===== src/rtl/mips_isa_pkg.sv =====
// Shared MIPS ISA constants and the decoded instruction-class flag bundle
// used by the decode stage and the multicycle controller.
package mips_isa_pkg;

   localparam logic [5:0] OP_RTYPE = 6'b000000;
   localparam logic [5:0] OP_ADDI  = 6'b001000;
   localparam logic [5:0] OP_ANDI  = 6'b001100;
   localparam logic [5:0] OP_LW    = 6'b100011;
   localparam logic [5:0] OP_SW    = 6'b101011;
   localparam logic [5:0] OP_J     = 6'b000010;
   localparam logic [5:0] OP_JAL   = 6'b000011;
   localparam logic [5:0] OP_BEQ   = 6'b000100;
   localparam logic [5:0] OP_BNE   = 6'b000101;

   localparam logic [5:0] FN_ADD   = 6'b100000;
   localparam logic [5:0] FN_SUB   = 6'b100010;
   localparam logic [5:0] FN_AND   = 6'b100100;
   localparam logic [5:0] FN_OR    = 6'b100101;
   localparam logic [5:0] FN_SLT   = 6'b101010;
   localparam logic [5:0] FN_JR    = 6'b001000;

   typedef struct packed {
      logic rt;
      logic addi;
      logic andi;
      logic lw;
      logic sw;
      logic j;
      logic jal;
      logic jr;
      logic beq;
      logic bne;
   } dec_flags_t;

endpackage


===== src/rtl/opcode_decode.sv =====
// Combinational instruction-class decoder: one-hot class flags plus an
// illegal indication for any word that is neither supported nor the no-op.
module opcode_decode
   import mips_isa_pkg::*;
#(
   parameter logic [31:0] NOP_WORD = 32'h0000_0000
) (
   input  logic [31:0] word,
   output dec_flags_t  flags,
   output logic        illegal
);

   // Opcode/funct decode; the no-op word is forced flag-free even if it aliases a class.
   always_comb begin
      flags   = '0;
      illegal = 1'b0;
      case (word[31:26])
         OP_RTYPE: begin
            case (word[5:0])
               FN_JR:                                  flags.jr = 1'b1;
               FN_ADD, FN_SUB, FN_AND, FN_OR, FN_SLT:  flags.rt = 1'b1;
               default:                                flags    = '0;
            endcase
         end
         OP_ADDI: flags.addi = 1'b1;
         OP_ANDI: flags.andi = 1'b1;
         OP_LW:   flags.lw   = 1'b1;
         OP_SW:   flags.sw   = 1'b1;
         OP_J:    flags.j    = 1'b1;
         OP_JAL:  flags.jal  = 1'b1;
         OP_BEQ:  flags.beq  = 1'b1;
         OP_BNE:  flags.bne  = 1'b1;
         default: flags      = '0;
      endcase
      if (word == NOP_WORD) begin
         flags   = '0;
         illegal = 1'b0;
      end else begin
         illegal = ~(|flags);
      end
   end

endmodule


===== src/rtl/inst_decode_reg.sv =====
// Instruction register and decode stage of the multicycle MIPS core, with
// sticky illegal-instruction status and debug instruction counters.
module inst_decode_reg
   import mips_isa_pkg::*;
#(
   parameter logic [31:0] NOP_WORD  = 32'h0000_0000,
   parameter int          ILL_CNT_W = 16
) (
   input  logic                 clk,
   input  logic                 rst,
   input  logic [31:0]          mem_rdata,
   input  logic                 ir_write,
   input  logic                 clr_cnt,
   output logic [31:0]          ir,
   output logic [4:0]           rs_idx,
   output logic [4:0]           rt_idx,
   output logic [4:0]           rd_idx,
   output logic [5:0]           funct,
   output logic [31:0]          imm_sext,
   output logic [25:0]          jtarget,
   output logic                 RT,
   output logic                 addi,
   output logic                 andi,
   output logic                 lw,
   output logic                 sw,
   output logic                 j,
   output logic                 jal,
   output logic                 jr,
   output logic                 beq,
   output logic                 bne,
   output logic                 illegal,
   output logic                 trap,
   output logic                 illegal_seen,
   output logic [31:0]          inst_cnt,
   output logic [ILL_CNT_W-1:0] illegal_cnt
);

   localparam logic [ILL_CNT_W-1:0] ILL_ONE = {{(ILL_CNT_W-1){1'b0}}, 1'b1};

   logic [31:0]          ir_q, ir_d;
   logic                 trap_q, trap_d;
   logic                 seen_q, seen_d;
   logic [31:0]          inst_cnt_q, inst_cnt_d;
   logic [ILL_CNT_W-1:0] ill_cnt_q, ill_cnt_d;

   dec_flags_t ir_flags_s, mem_flags_s;
   logic       ir_illegal_s, mem_illegal_s, cap_illegal_s;

   opcode_decode #(.NOP_WORD(NOP_WORD)) u_dec_ir (
      .word    (ir_q),
      .flags   (ir_flags_s),
      .illegal (ir_illegal_s)
   );

   opcode_decode #(.NOP_WORD(NOP_WORD)) u_dec_mem (
      .word    (mem_rdata),
      .flags   (mem_flags_s),
      .illegal (mem_illegal_s)
   );

   // A word with any class flag is never counted illegal, even on a decoder upset.
   assign cap_illegal_s = mem_illegal_s & ~(|mem_flags_s);

   // Next-state for IR, trap pulse, sticky status and counters; clear beats counting.
   always_comb begin
      ir_d       = ir_q;
      trap_d     = 1'b0;
      seen_d     = seen_q;
      inst_cnt_d = inst_cnt_q;
      ill_cnt_d  = ill_cnt_q;
      if (ir_write) begin
         ir_d   = mem_rdata;
         trap_d = cap_illegal_s;
      end else begin
         ir_d   = ir_q;
         trap_d = 1'b0;
      end
      if (clr_cnt) begin
         seen_d     = 1'b0;
         inst_cnt_d = 32'h0000_0000;
         ill_cnt_d  = '0;
      end else if (ir_write) begin
         inst_cnt_d = inst_cnt_q + 32'h0000_0001;
         if (cap_illegal_s) begin
            seen_d = 1'b1;
            if (ill_cnt_q != '1) begin
               ill_cnt_d = ill_cnt_q + ILL_ONE;
            end else begin
               ill_cnt_d = ill_cnt_q;
            end
         end else begin
            seen_d = seen_q;
         end
      end else begin
         inst_cnt_d = inst_cnt_q;
      end
   end

   // State registers with synchronous active-low reset.
   always_ff @(posedge clk) begin
      if (!rst) begin
         ir_q       <= 32'h0000_0000;
         trap_q     <= 1'b0;
         seen_q     <= 1'b0;
         inst_cnt_q <= 32'h0000_0000;
         ill_cnt_q  <= '0;
      end else begin
         ir_q       <= ir_d;
         trap_q     <= trap_d;
         seen_q     <= seen_d;
         inst_cnt_q <= inst_cnt_d;
         ill_cnt_q  <= ill_cnt_d;
      end
   end

   assign ir           = ir_q;
   assign rs_idx       = ir_q[25:21];
   assign rt_idx       = ir_q[20:16];
   assign rd_idx       = ir_q[15:11];
   assign funct        = ir_q[5:0];
   assign imm_sext     = {{16{ir_q[15]}}, ir_q[15:0]};
   assign jtarget      = ir_q[25:0];
   assign RT           = ir_flags_s.rt;
   assign addi         = ir_flags_s.addi;
   assign andi         = ir_flags_s.andi;
   assign lw           = ir_flags_s.lw;
   assign sw           = ir_flags_s.sw;
   assign j            = ir_flags_s.j;
   assign jal          = ir_flags_s.jal;
   assign jr           = ir_flags_s.jr;
   assign beq          = ir_flags_s.beq;
   assign bne          = ir_flags_s.bne;
   assign illegal      = ir_illegal_s;
   assign trap         = trap_q;
   assign illegal_seen = seen_q;
   assign inst_cnt     = inst_cnt_q;
   assign illegal_cnt  = ill_cnt_q;

endmodule


===== config.mk =====
export PLATFORM = asap7
export DESIGN_NAME = inst_decode_reg
export DESIGN_NICKNAME = d
export VERILOG_FILES = /design/src/rtl/mips_isa_pkg.sv /design/src/rtl/opcode_decode.sv /design/src/rtl/inst_decode_reg.sv
export SDC_FILE = /design/constraint.sdc
export NUM_CORES = 1
export LEC_CHECK = 0
export BUFFER_PORTS_ARGS = -buffer_cell BUFx4_ASAP7_75t_R
export CAP_MARGIN = 25
export CORE_MARGIN = 1.2
export CORE_UTILIZATION = 25
export CORNER = BC
export DETAILED_ROUTE_END_ITERATION = 7
export GPL_ROUTABILITY_DRIVEN = 1
export PLACE_DENSITY = 0.44
export REMOVE_ABC_BUFFERS = 1
export SKIP_CTS_REPAIR_TIMING = 1
export SKIP_LAST_GASP = 1
export SLEW_MARGIN = 0
export SYNTH_ARGS = -nofsm -noshare
export SYNTH_HDL_FRONTEND = slang
export SYNTH_HIERARCHICAL = 1
export SYNTH_MINIMUM_KEEP_SIZE = 0
export SYNTH_SLANG_ARGS = --single-unit

===== constraint.sdc =====
# times in ps, capacitances in fF
create_clock -name clk -period 250 [get_ports clk]
set_input_delay 0 -clock clk [delete_from_list [all_inputs] [get_ports clk]]
set_output_delay 0 -clock clk [all_outputs]
set_load 5 [all_outputs]

# Word level (Yosys, flattened, before mapping)

Cells that the tools add are included.

Register bits: 82
Output and inout port bits: 172
Logic and storage cells: 82
Bits of input ports: 36

Reductions and logical operators: 13
Add/sub/neg operators: 2
Equality and inequality tests: 29
Muxes and demuxes: 28
Bitwise operators: 5

Operators by type and width:

| cell                    | count |
|---|---|
| $eq A6 B6 Y1 const B    | 14 |
| $logic_not A32 Y1       | 2 |
| $eq A6 B4 Y1 const B    | 6 |
| $add A32 B1 Y32 const B | 1 |
| $reduce_or A10 Y1       | 3 |
| $mux W1                 | 26 |
| $eq A6 B2 Y1 const B    | 4 |
| $eq A6 B3 Y1 const B    | 4 |
| $mux W10                | 2 |
| $add A16 B1 Y16 const B | 1 |
| $ne A16 B16 Y1 const B  | 1 |
| $logic_not A6 Y1        | 2 |
| $reduce_or A5 Y1        | 2 |
| $not A1 Y1              | 4 |
| $reduce_and A2 Y1       | 2 |
| $reduce_and A3 Y1       | 1 |
| $reduce_or A2 Y1        | 1 |
| $and A1 B1 Y1           | 1 |

# Longest topological paths before layout

Gate-level depths: netlist (run 1).

Depth in word-level cells: 9
Depth in mapped cells: 11
Gate-level depth less buffers: 9

# Hierarchy

Netlist (run 1), hierarchy kept.

By module, submodules not included:

| module          | seq. area each (um^2) | times used | area each (um^2) | cells each |
|---|---|---|---|---|
| inst_decode_reg | 23.911                | 1          | 61.980           | 518 |
| opcode_decode   | 0.000                 | 2          | 4.053            | 44 |

# Worst setup path before layout (run 1)

Ideal clock, no wire load.

Path type: input-to-reg
Start: input port mem_rdata[28]
End: register ill_cnt_q[5], in the netlist illegal_cnt[5]
Path buffers: 2
Slack: 13.8 ps
Cell stages on the path: 11
Arrival: 221.2 ps
Data required time: 234.9 ps
Setup time: 15.1 ps
Cells stage by stage: BUFx6f > OR4x1 > OR4x1 > OR5x1 > OA211x2 > INVx1 > OR4x1 > OR3x1 > BUFx2 > OA31x2 > OA21x2

Cells in the longest elaborated chain, start to end: 7
Elaborated cells on any way between the ends: 28
Those cells by class: 8 x eq/ne; 12 x mux; 3 x bitwise; 5 x reduce/logical

Ends and longest elaborated chain:

| element                                    | RTL line               | source |
|---|---|---|
| from (decl)                                | inst_decode_reg.sv:11  | `input logic [31:0] mem_rdata,` |
| $eq A6 B3 Y1, or another cell as far along | opcode_decode.sv:17    | `case (word[31:26])` |
| $mux W1 (on tied branches)                 | -                      |  |
| $reduce_or A10 Y1                          | opcode_decode.sv:39    | `illegal = ~(\|flags);` |
| $not A1 Y1                                 | opcode_decode.sv:39    |  |
| $mux W1 *                                  | opcode_decode.sv:35    | `if (word == NOP_WORD) begin` |
| via mem_illegal_s                          | inst_decode_reg.sv:47  | `logic ir_illegal_s, mem_illegal_s, cap_illegal_s;` |
| $and A1 B1 Y1 *                            | inst_decode_reg.sv:62  | `assign cap_illegal_s = mem_illegal_s & ~(\|mem_flags_s);` |
| $reduce_and A3 Y1 (no line) *              | -                      |  |
| to (signal assigned)                       | inst_decode_reg.sv:112 | `ill_cnt_q <= ill_cnt_d;` |
| to (decl)                                  | inst_decode_reg.sv:44  | `logic [ILL_CNT_W-1:0] ill_cnt_q, ill_cnt_d;` |

Mark *: on every way through the listed nets, which the timed path passes. The rest lies on a longest branch.
A chain may end at the register's enable or synchronous reset.

# Worst setup path after layout (run 1)

Start: register ir_q[31], in the netlist ir[31]
End: output port illegal

Cells in the longest elaborated chain, start to end: 5
Elaborated cells on any way between the ends: 23
Those cells by class: 8 x eq/ne; 11 x mux; 1 x bitwise; 3 x reduce/logical

Ends and longest elaborated chain:

| element                                    | RTL line               | source |
|---|---|---|
| from (decl)                                | inst_decode_reg.sv:40  | `logic [31:0] ir_q, ir_d;` |
| from (signal assigned)                     | inst_decode_reg.sv:108 | `ir_q <= ir_d;` |
| $eq A6 B3 Y1, or another cell as far along | opcode_decode.sv:17    |  |
| $mux W1 (on tied branches)                 | -                      |  |
| $reduce_or A10 Y1                          | opcode_decode.sv:39    |  |
| $not A1 Y1                                 | opcode_decode.sv:39    |  |
| $mux W1 *                                  | opcode_decode.sv:35    |  |
| to (decl)                                  | inst_decode_reg.sv:31  | `output logic illegal,` |

Every way passes the cells marked *; elsewhere a longest branch is shown, timed or not.

==> metrics, run 1 <==
Hold EP ir[23]; LEAKAGE 63.72 nW; VDD IR-drop max between 3 and 4 mV; Total Routing Usage GR 5.830%; Final Instance Area slightly below 100 um^2; Vias/cell around 6.3; fin nets 875; DRT Wirelength around 1.9 mm; global-route wire length before repair 2.741 mm; grt total ovfl 0; Die Ht 19.14 um; root buffer selected by CTS BUFx4; via count about 6000; top post-synthesis cells by area DFFHQNx1, BUFx2, INVx1; post-route DRC violation count 0; R2R cell count 5; H-tree depth 3; commonest non-fill, non-tap cells in the layout BUFx4, INVx1, BUFx2, DFFHQNx1, NAND2x1; core area about 270 um^2; Max-Cap Viols 0; Fin. Hold Viols 0; Avg Cell Area, Syn 0.1157 um^2; Crit Path Max Fanout 5; Tcrit/Tclk final 96.11%; Worst EP arrival 240 ps; Max Slew Vio Count 0; most common cell after layout, fill and taps aside BUFx4; slew margin rel. 42.88%; CP Capture Type output pin; CTS tree done; antenna viol nets, final 0; Die X 19.14 um; placed inst area 88.46 um^2; placed wire-length estimate 1.459 mm; Pwr Density 11850 mW/mm^2; Worst-path clk slew 20 ps; # rows 61; hold path depth 3; pin count of the biggest net entering global routing 65; TritonCTS buffer count 9; Req. time, crit path 250 ps; Setup WS pre-CTS 7.283 ps; Min Clock Period, post-route 240.3 ps; top-area cell type share of the netlist area approximately 34%; WL per Instance 1.946 um; CP Launch Type flop; Layout Skew 3.603 ps; final setup margin 9.724 ps; die footprint 366.5 um^2; number of placed I/O pins between 200 and 250; vias in the first global route 5292; HP Class primary input to flop; Setup CP Type flop to output pin; Iteration-0 DRC Markers 76; Max Buffers Root-to-Sink 2; synthesized cell area 70.09 um^2; Syn. warnings 34; Ant. Diodes 0; initial core utilization roughly a quarter; final setup violation count 0; R2R Path Start inst_cnt[3]; RePlAce Congestion 0.5069; fraction of the yosys area taken by sequential cells 34.12%; input/output buffers roughly 210; Area growth syn-to-layout 38.94%; synthesized instance count 606; Slew @ Worst Pin about 180 ps; Clock Latency Late Sink 49 ps; fmax 4162 MHz; r2r endpoint inst_cnt[26]; clk sinks 82; Synth Register Bits 82; worst hold start rst; layout cell share with drive strength beyond 1 53.15%; Worst R2R Setup Slack 25 ps; Synth area leader DFFHQNx1; Pre-antenna DRT Iters 2; outcome complete, no violations; RSZ-0062 raised after global routing false; post-synth cell types 32
==> synthesized netlist by cell type, drive strengths merged <==
cell / instances
XNOR2: 22
OA21: 7
OR5: 21
DFFHQN: 82
AND5: 7
OR2: 7
AO21: 10
AOI211: 2
NOR2: 11
OAI21: 6
OR4: 35
OA31: 2
INV: 105
NOR3: 1
OR3: 27
AND3: 38
AOI221: 1
BUF: 103
AND4: 3
AOI21: 4
AND2: 29
OA211: 34
AO31: 5
NAND2: 44
==> worst max-delay path, stage by stage (launching register included) <==
cell and delay, ps:
DFFHQNx1 43, INVx2 13, OR4x1 28, OR4x1 30, OR5x1 34, OA211x2 22, BUFx4 22
==> metal layers <==
metal | up-vias | wire length [um] | global-route usage [%]
M7 | - | 0 | 0
M6 | 0 | 0 | 0
M5 | 0 | 127 | 2.900
M4 | 139 | 129 | 1.649
M3 | 338 | 878 | 11.44
M2 | 3163 | 738 | 12.60
M1 | 2405 | - | -
==> worst max-delay path by stage <==
stage                             start               to  slack, ps  cells after the start
after global placement    mem_rdata[30]   illegal_cnt[5]          6                     11
final                            ir[31]          illegal         10                      6
after global routing             ir[31]          illegal          1                      6
after floorplan                  ir[15]          illegal       -166                      5
after detailed placement  mem_rdata[30]  illegal_cnt[13]          7                     11
after CTS                        ir[28]          illegal         -9                      6
==> cell families after synthesis <==
kind of cell           share of synthesized area [%]
buffers and inverters                          17.62
AO/OA/AOI/OAI                                  12.67
flip-flops                                     34.12
AND/OR/NAND/NOR                                30.39
XOR/XNOR                                       5.201
==> through the flow <==
| step | hold WS, ps | setup TNS, ps | utilization, % | power, mW | instances |
|---|---|---|---|---|---|
| after CTS | -30.55 | -9.325 | 32.64 | 1.122 | 860 |
| final | 2.067 | 0 | 35.43 | 1.154 | 963 |
| after floorplan | 2.964 | -1305 | - | 0.7172 | 503 |
| after global placement | 24.33 | 0 | 32.19 | 0.8582 | 847 |
| after detailed placement | 24.27 | 0 | 32.19 | 0.8593 | 847 |
| after global routing | 0.5370 | 0 | 35.43 | 1.188 | 963 |
==> where the power goes <==
part | internal (mW) | leakage [nW] | switching [mW]
Clock | 0.102 | 0.919 | 0.173
Sequential | 0.507 | 13.4 | 0.0110
Combinational | 0.173 | 49.4 | 0.188
Total | 0.782 | 63.7 | 0.372
==> state kept, by name (all words and copies together) (netlist names) <==
| name | count |
|---|---|
| inst_cnt | 32 |
| illegal_seen | 1 |
| trap | 1 |
| ir | 32 |
| illegal_cnt | 16 |
==> final cells by class <==
type                    instances  area (um^2)
clock buffers                  10        1.035
fillers                      1361        177.4
inverters                     105        4.666
clock inverters                 3       0.2187
repair buffers                325        30.17
multi-input cells             316        33.83
well taps                     122        3.558
flip-flops and latches         82        23.91
(Power assumes the default switching activity.)
==> run 2: changes to the inputs <==
--- a/config.mk
+++ b/config.mk
@@ -14,6 +14,7 @@
 export GPL_ROUTABILITY_DRIVEN = 1
 export PLACE_DENSITY = 0.44
 export REMOVE_ABC_BUFFERS = 1
+export SETUP_SLACK_MARGIN = 50.0
 export SKIP_CTS_REPAIR_TIMING = 1
 export SKIP_LAST_GASP = 1
 export SLEW_MARGIN = 0
==> run 2 against run 1 <==
  * Via count rose by 2.1%
  * First-iteration DRC count grew 36%
  * Total power grew 0.67%
  * Wire length increased by 2.5%
  * Fmax increased by 6.6%
  * Hold slack improved by 0.77 ps
  * Non-clock buffer count grew 26
  * Worst setup slack gained 15 ps
  * Clock skew barely moved
  * Critical endpoint unchanged
  * Largest power group unchanged
==> metrics, run 2 (synthesized netlist as in run 1, its figures left out) <==
outcome complete, no violations; commonest non-fill, non-tap cells in the layout BUFx4, INVx1, BUFx2, DFFHQNx1, BUFx3; Min Clock Period, post-route 225.3 ps (-14.93 ps); initial core utilization 25.50% (unchanged); Worst R2R Setup Slack 33 ps (+8 ps); H-tree depth 3 (unchanged); grt total ovfl 0 (unchanged); Iteration-0 DRC Markers 103 (+36%); pin count of the biggest net entering global routing 65 (unchanged); VDD IR-drop max 3.519 mV (+4.3%); Max Buffers Root-to-Sink 2 (unchanged); HP Class primary input to flop; Setup CP Type flop to output pin; Hold WS 2.833 ps (+0.7661 ps); Fill cells 1362 (+0.073%); Clock Latency Late Sink 49 ps (about the same); core area 274.8 um^2 (unchanged); RSZ-0062 raised after global routing true; placed wire-length estimate 1.459 mm (unchanged); number of placed I/O pins 208 (unchanged); WL per Instance 1.939 um (-0.34%); setup TNS 0 ps (unchanged); Ant. Diodes 0 (unchanged); TritonCTS buffer count 9 (unchanged); Fin. Hold Viols 0 (unchanged); area of the multi-input gates 34.53 um^2 (+2.1%); Worst-path clk slew 20 ps (about the same); Layout Skew 3.646 ps (+0.04319 ps); critical path's slowest cell DFFHQNx1; DRT Wirelength 1.920 mm (+2.5%); Crit Path Max Fanout 4 (-1); via count 6172 (+2.1%); layout cell share with drive strength beyond 1 55.88% (+2.7 points); input/output buffers 207 (unchanged); Pwr Density 11540 mW/mm^2 (-2.6%); CP Capture Type output pin; hold path depth 3 (unchanged); fmax 4438 MHz (+6.6%); global-route wire length before repair 2.741 mm (unchanged); R2R Path Start inst_cnt[4]; Slew @ Worst Pin 182.9 ps (+0.08421 ps); Buf/Inv on CP 2 (unchanged); Die X 19.14 um (unchanged); slew margin rel. 42.85% (about the same); Hold EP ir[8]; root buffer selected by CTS BUFx4; Pre-antenna DRT Iters 3 (+1); most common cell after layout, fill and taps aside BUFx4; clk sinks 82 (unchanged); Req. time, crit path 250 ps (about the same); worst hold start rst; Max-Cap Viols 0 (unchanged); Tcrit/Tclk final 90.14% (-6.0 points); RePlAce Congestion 0.5069 (unchanged); post-route DRC violation count 0 (unchanged); Max Slew Vio Count 0 (unchanged); # rows 61 (unchanged); total area of sequential cells 23.94 um^2 (+0.12%); Vias/cell 6.234 (-0.68%); Crit path max-delay family simple AND/OR/NAND/NOR gates; r2r endpoint inst_cnt[23]; CP Launch Type flop; Area growth syn-to-layout 43.64%; die footprint 366.5 um^2 (unchanged); critical path startpoint ir[31]; Total Routing Usage GR 5.830% (unchanged); final setup violation count 0 (unchanged); Die Ht 19.14 um (unchanged); R2R cell count 5 (unchanged); most used cell, CP OR4x1; CTS tree done; fin nets 902 (+3.1%); Worst EP arrival 225 ps (-15 ps); max incr delay on CP 43 ps (about the same); antenna viol nets, final 0 (unchanged); crit path cell chain INVx2, OR4x1, OR4x1, OR3x1, OA211x2, BUFx6f; LEAKAGE 68.97 nW (+8.2%); vias in the first global route 5292 (unchanged)
## run 2: changes by cell type in the layout (fill, tap and decap cells not counted), sizes merged
cell / previous run / this run
OR4: 35 / 36
BUF: 335 / 361
## run 2: area by class of cell
class / count / area share [%]
timing repair buffer: 351 / 32.50
sequential: 82 / 23.78
inverter: 105 / 4.649
clock buffer: 10 / 1.028
clock inverter: 3 / 0.2172
multi-input combinational: 317 / 34.29
tap: 122 / 3.534
## run 2: worst reg2reg max path, stage by stage (launching register included)
cell and delay [ps]:
DFFHQNx1 44, OR5x2 51, OR5x2 50, OR5x1 38, XNOR2x1 12, AND2x4 15
## run 2: where the power goes
group	internal [mW]	switching, mW	total (mW)
logic	0.179	0.191	0.370
clock network	0.102	0.172	0.274
registers	0.507	0.0109	0.518
total	0.788	0.374	1.16
## run 2: how the worst max path moves through the flow
| stage | cells past startpoint | to |
|---|---|---|
| after floorplan | 5 | illegal |
| after global placement | 11 | illegal_cnt[5] |
| after detailed placement | 11 | illegal_cnt[13] |
| after CTS | 6 | illegal |
| after global routing | 6 | illegal |
| final | 6 | illegal |
## run 2: stage by stage
step | cell area [um^2] | setup WS, ps | std cells | total power [mW] | util, %
after floorplan | 62.34 | -165.5 | 503 | 0.7172 | -
after global placement | 88.46 | 6.188 | 847 | 0.8582 | 32.19
after detailed placement | 88.46 | 7.283 | 847 | 0.8593 | 32.19
after CTS | 89.71 | -9.325 | 860 | 1.122 | 32.64
after global routing | 100.7 | 16.45 | 990 | 1.196 | 36.63
final | 100.7 | 24.65 | 990 | 1.162 | 36.63
## run 2: per-layer routing
metal,global-route usage (%),wire [um]
M7,0,0
M2,12.60,754
M3,11.44,897
M4,1.649,139
M6,0,0
M5,2.900,128
==> run 3: changes to the inputs <==
--- a/config.mk
+++ b/config.mk
@@ -6,13 +6,12 @@
 export NUM_CORES = 1
 export LEC_CHECK = 0
 export BUFFER_PORTS_ARGS = -buffer_cell BUFx4_ASAP7_75t_R
-export CAP_MARGIN = 25
 export CORE_MARGIN = 1.2
-export CORE_UTILIZATION = 25
+export CORE_UTILIZATION = 27
 export CORNER = BC
 export DETAILED_ROUTE_END_ITERATION = 7
 export GPL_ROUTABILITY_DRIVEN = 1
-export PLACE_DENSITY = 0.44
+export PLACE_DENSITY = 0.47
 export REMOVE_ABC_BUFFERS = 1
 export SETUP_SLACK_MARGIN = 50.0
 export SKIP_CTS_REPAIR_TIMING = 1
==> run 3 against run 2 <==
  * Fmax fell by 1.1%
  * Final area fell by 0.16%
  * Sequential power barely moved
  * Non-clock buffer count fell by 10
  * First-iteration DRC count fell by 22%
  * Critical endpoint unchanged
==> metrics, run 3 (synthesized netlist as in run 1, its figures left out) <==
outcome complete, no violations; core area 255.5 um^2 (-7.0%); global-route wire length before repair 2.709 mm (-1.2%); Setup CP Type flop to output pin; CTS tree done; Vias/cell 6.191 (-0.70%); placed inst area 88.34 um^2 (-0.13%); fmax 4390 MHz (-1.1%); Iteration-0 DRC Markers 80 (-22%); grt total ovfl 0 (unchanged); Clock Latency Late Sink 49 ps (about the same); TritonCTS buffer count 9 (unchanged); Ant. Diodes 0 (unchanged); Total Routing Usage GR 6.046% (+0.22 points); Fin. Hold Viols 0 (unchanged); input/output buffers 207 (unchanged); placed wire-length estimate 1.412 mm (-3.2%); clk sinks 82 (unchanged); setup TNS 0 ps (unchanged); via count 6061 (-1.8%); Fill cells 1289 (-5.4%); Final Instance Area 100.5 um^2 (-0.16%); Area growth syn-to-layout 43.42%; pin count of the biggest net entering global routing 65 (unchanged); RSZ-0062 raised after global routing true; RePlAce Congestion 0.5217 (+2.9%); WL per Instance 1.889 um (-2.6%); Max Slew Vio Count 0 (unchanged); Req. time, crit path 250 ps (about the same); # rows 59 (-3.3%); final setup violation count 0 (unchanged); commonest non-fill, non-tap cells in the layout BUFx4, INVx1, BUFx2, DFFHQNx1, BUFx3; vias in the first global route 5342 (+0.94%); Layout Skew 4.095 ps (+0.4489 ps); Worst EP arrival 228 ps (+2 ps); fin nets 892 (-1.1%); Max-Cap Viols 0 (unchanged); HP Class primary input to flop; VDD IR-drop max 3.367 mV (-4.3%); root buffer selected by CTS BUFx4; final setup margin 22.21 ps (-2.447 ps); Max Buffers Root-to-Sink 2 (unchanged); antenna viol nets, final 0 (unchanged); Slew @ Worst Pin 190.4 ps (+7.497 ps); DRT Wirelength 1.849 mm (-3.7%); H-tree depth 3 (unchanged); Tcrit/Tclk final 91.12% (+0.98 points); LEAKAGE 69.27 nW (+0.44%); Crit Path Max Fanout 4 (unchanged); Pre-antenna DRT Iters 4 (+1); CP Launch Type flop; Hold WS 3.379 ps (+0.5464 ps); slew margin rel. 40.51% (-2.3 points); Die Ht 18.51 um (-3.3%); Die X 18.51 um (-3.3%); initial core utilization 27.43% (+1.9 points); post-route DRC violation count 0 (unchanged); CP Capture Type output pin; Setup WS pre-CTS 7.238 ps (-0.04537 ps); number of placed I/O pins 208 (unchanged); die footprint 342.7 um^2 (-6.5%); layout cell share with drive strength beyond 1 55.40% (-0.47 points); most common cell after layout, fill and taps aside BUFx4; Worst-path clk slew 18 ps (-2 ps); Pwr Density 12880 mW/mm^2 (+12%); Min Clock Period, post-route 227.8 ps (+2.447 ps)
## run 3: cell types whose count changed in the layout (fill, tap and decap cells not counted), sizes merged
cell	before	now
BUF	361	356
INV	108	106
## run 3: worst max-delay path, cell delays in order (launching register included)
cell	delay, ps
DFFHQNx1	45
INVx2	11
OR4x1	26
OR4x1	30
OR3x1	25
OA211x2	27
BUFx6f	15
## run 3: cell type report
class	count	area (um^2)	area share (%)
Clock buffer	15	2.245	2.234
Tap cell	118	3.441	3.423
Timing Repair Buffer	341	31.83	31.67
Sequential cell	82	23.94	23.82
Inverter	105	4.680	4.656
Clock inverter	1	0.1021	0.1015
Multi-Input combinational cell	317	34.28	34.10
## run 3: through the flow
| stage | utilization, % | std cells | power [mW] |
|---|---|---|---|
| final | 39.34 | 979 | 1.295 |
| after global placement | 34.58 | 843 | 0.8576 |
| after CTS | 35.50 | 859 | 1.265 |
| after global routing | 39.34 | 979 | 1.331 |
| after detailed placement | 34.58 | 843 | 0.8586 |
| after floorplan | - | 503 | 0.7172 |
## run 3: report_power, final
part	switching (mW)	total, mW	internal [mW]	leakage [nW]
combinational	0.187	0.359	0.172	53.8
sequential	0.0111	0.518	0.507	13.5
clock	0.181	0.418	0.237	2.04
total	0.379	1.30	0.916	69.3
## run 3: final timing paths
kind / startpoint / endpoint / slack, ps / depth (start not counted)
setup / recovery: ir[31] / illegal / 22 / 6
hold / removal: mem_rdata[30] / ir[30] / 3 / 4
setup reg to reg: inst_cnt[3] / inst_cnt[20] / 32 / 6
hold reg to reg: illegal_cnt[15] / illegal_cnt[15] / 40 / 1
## run 3: routing by layer
layer / part of all wire (%) / routed length, um / global-route usage, %
M2: 39 / 726 / 13.14
M3: 47 / 864 / 11.45
M4: 7.8 / 144 / 2.199
M5: 6.2 / 115 / 2.944
M6: 0 / 0 / 0
M7: 0 / 0 / 0
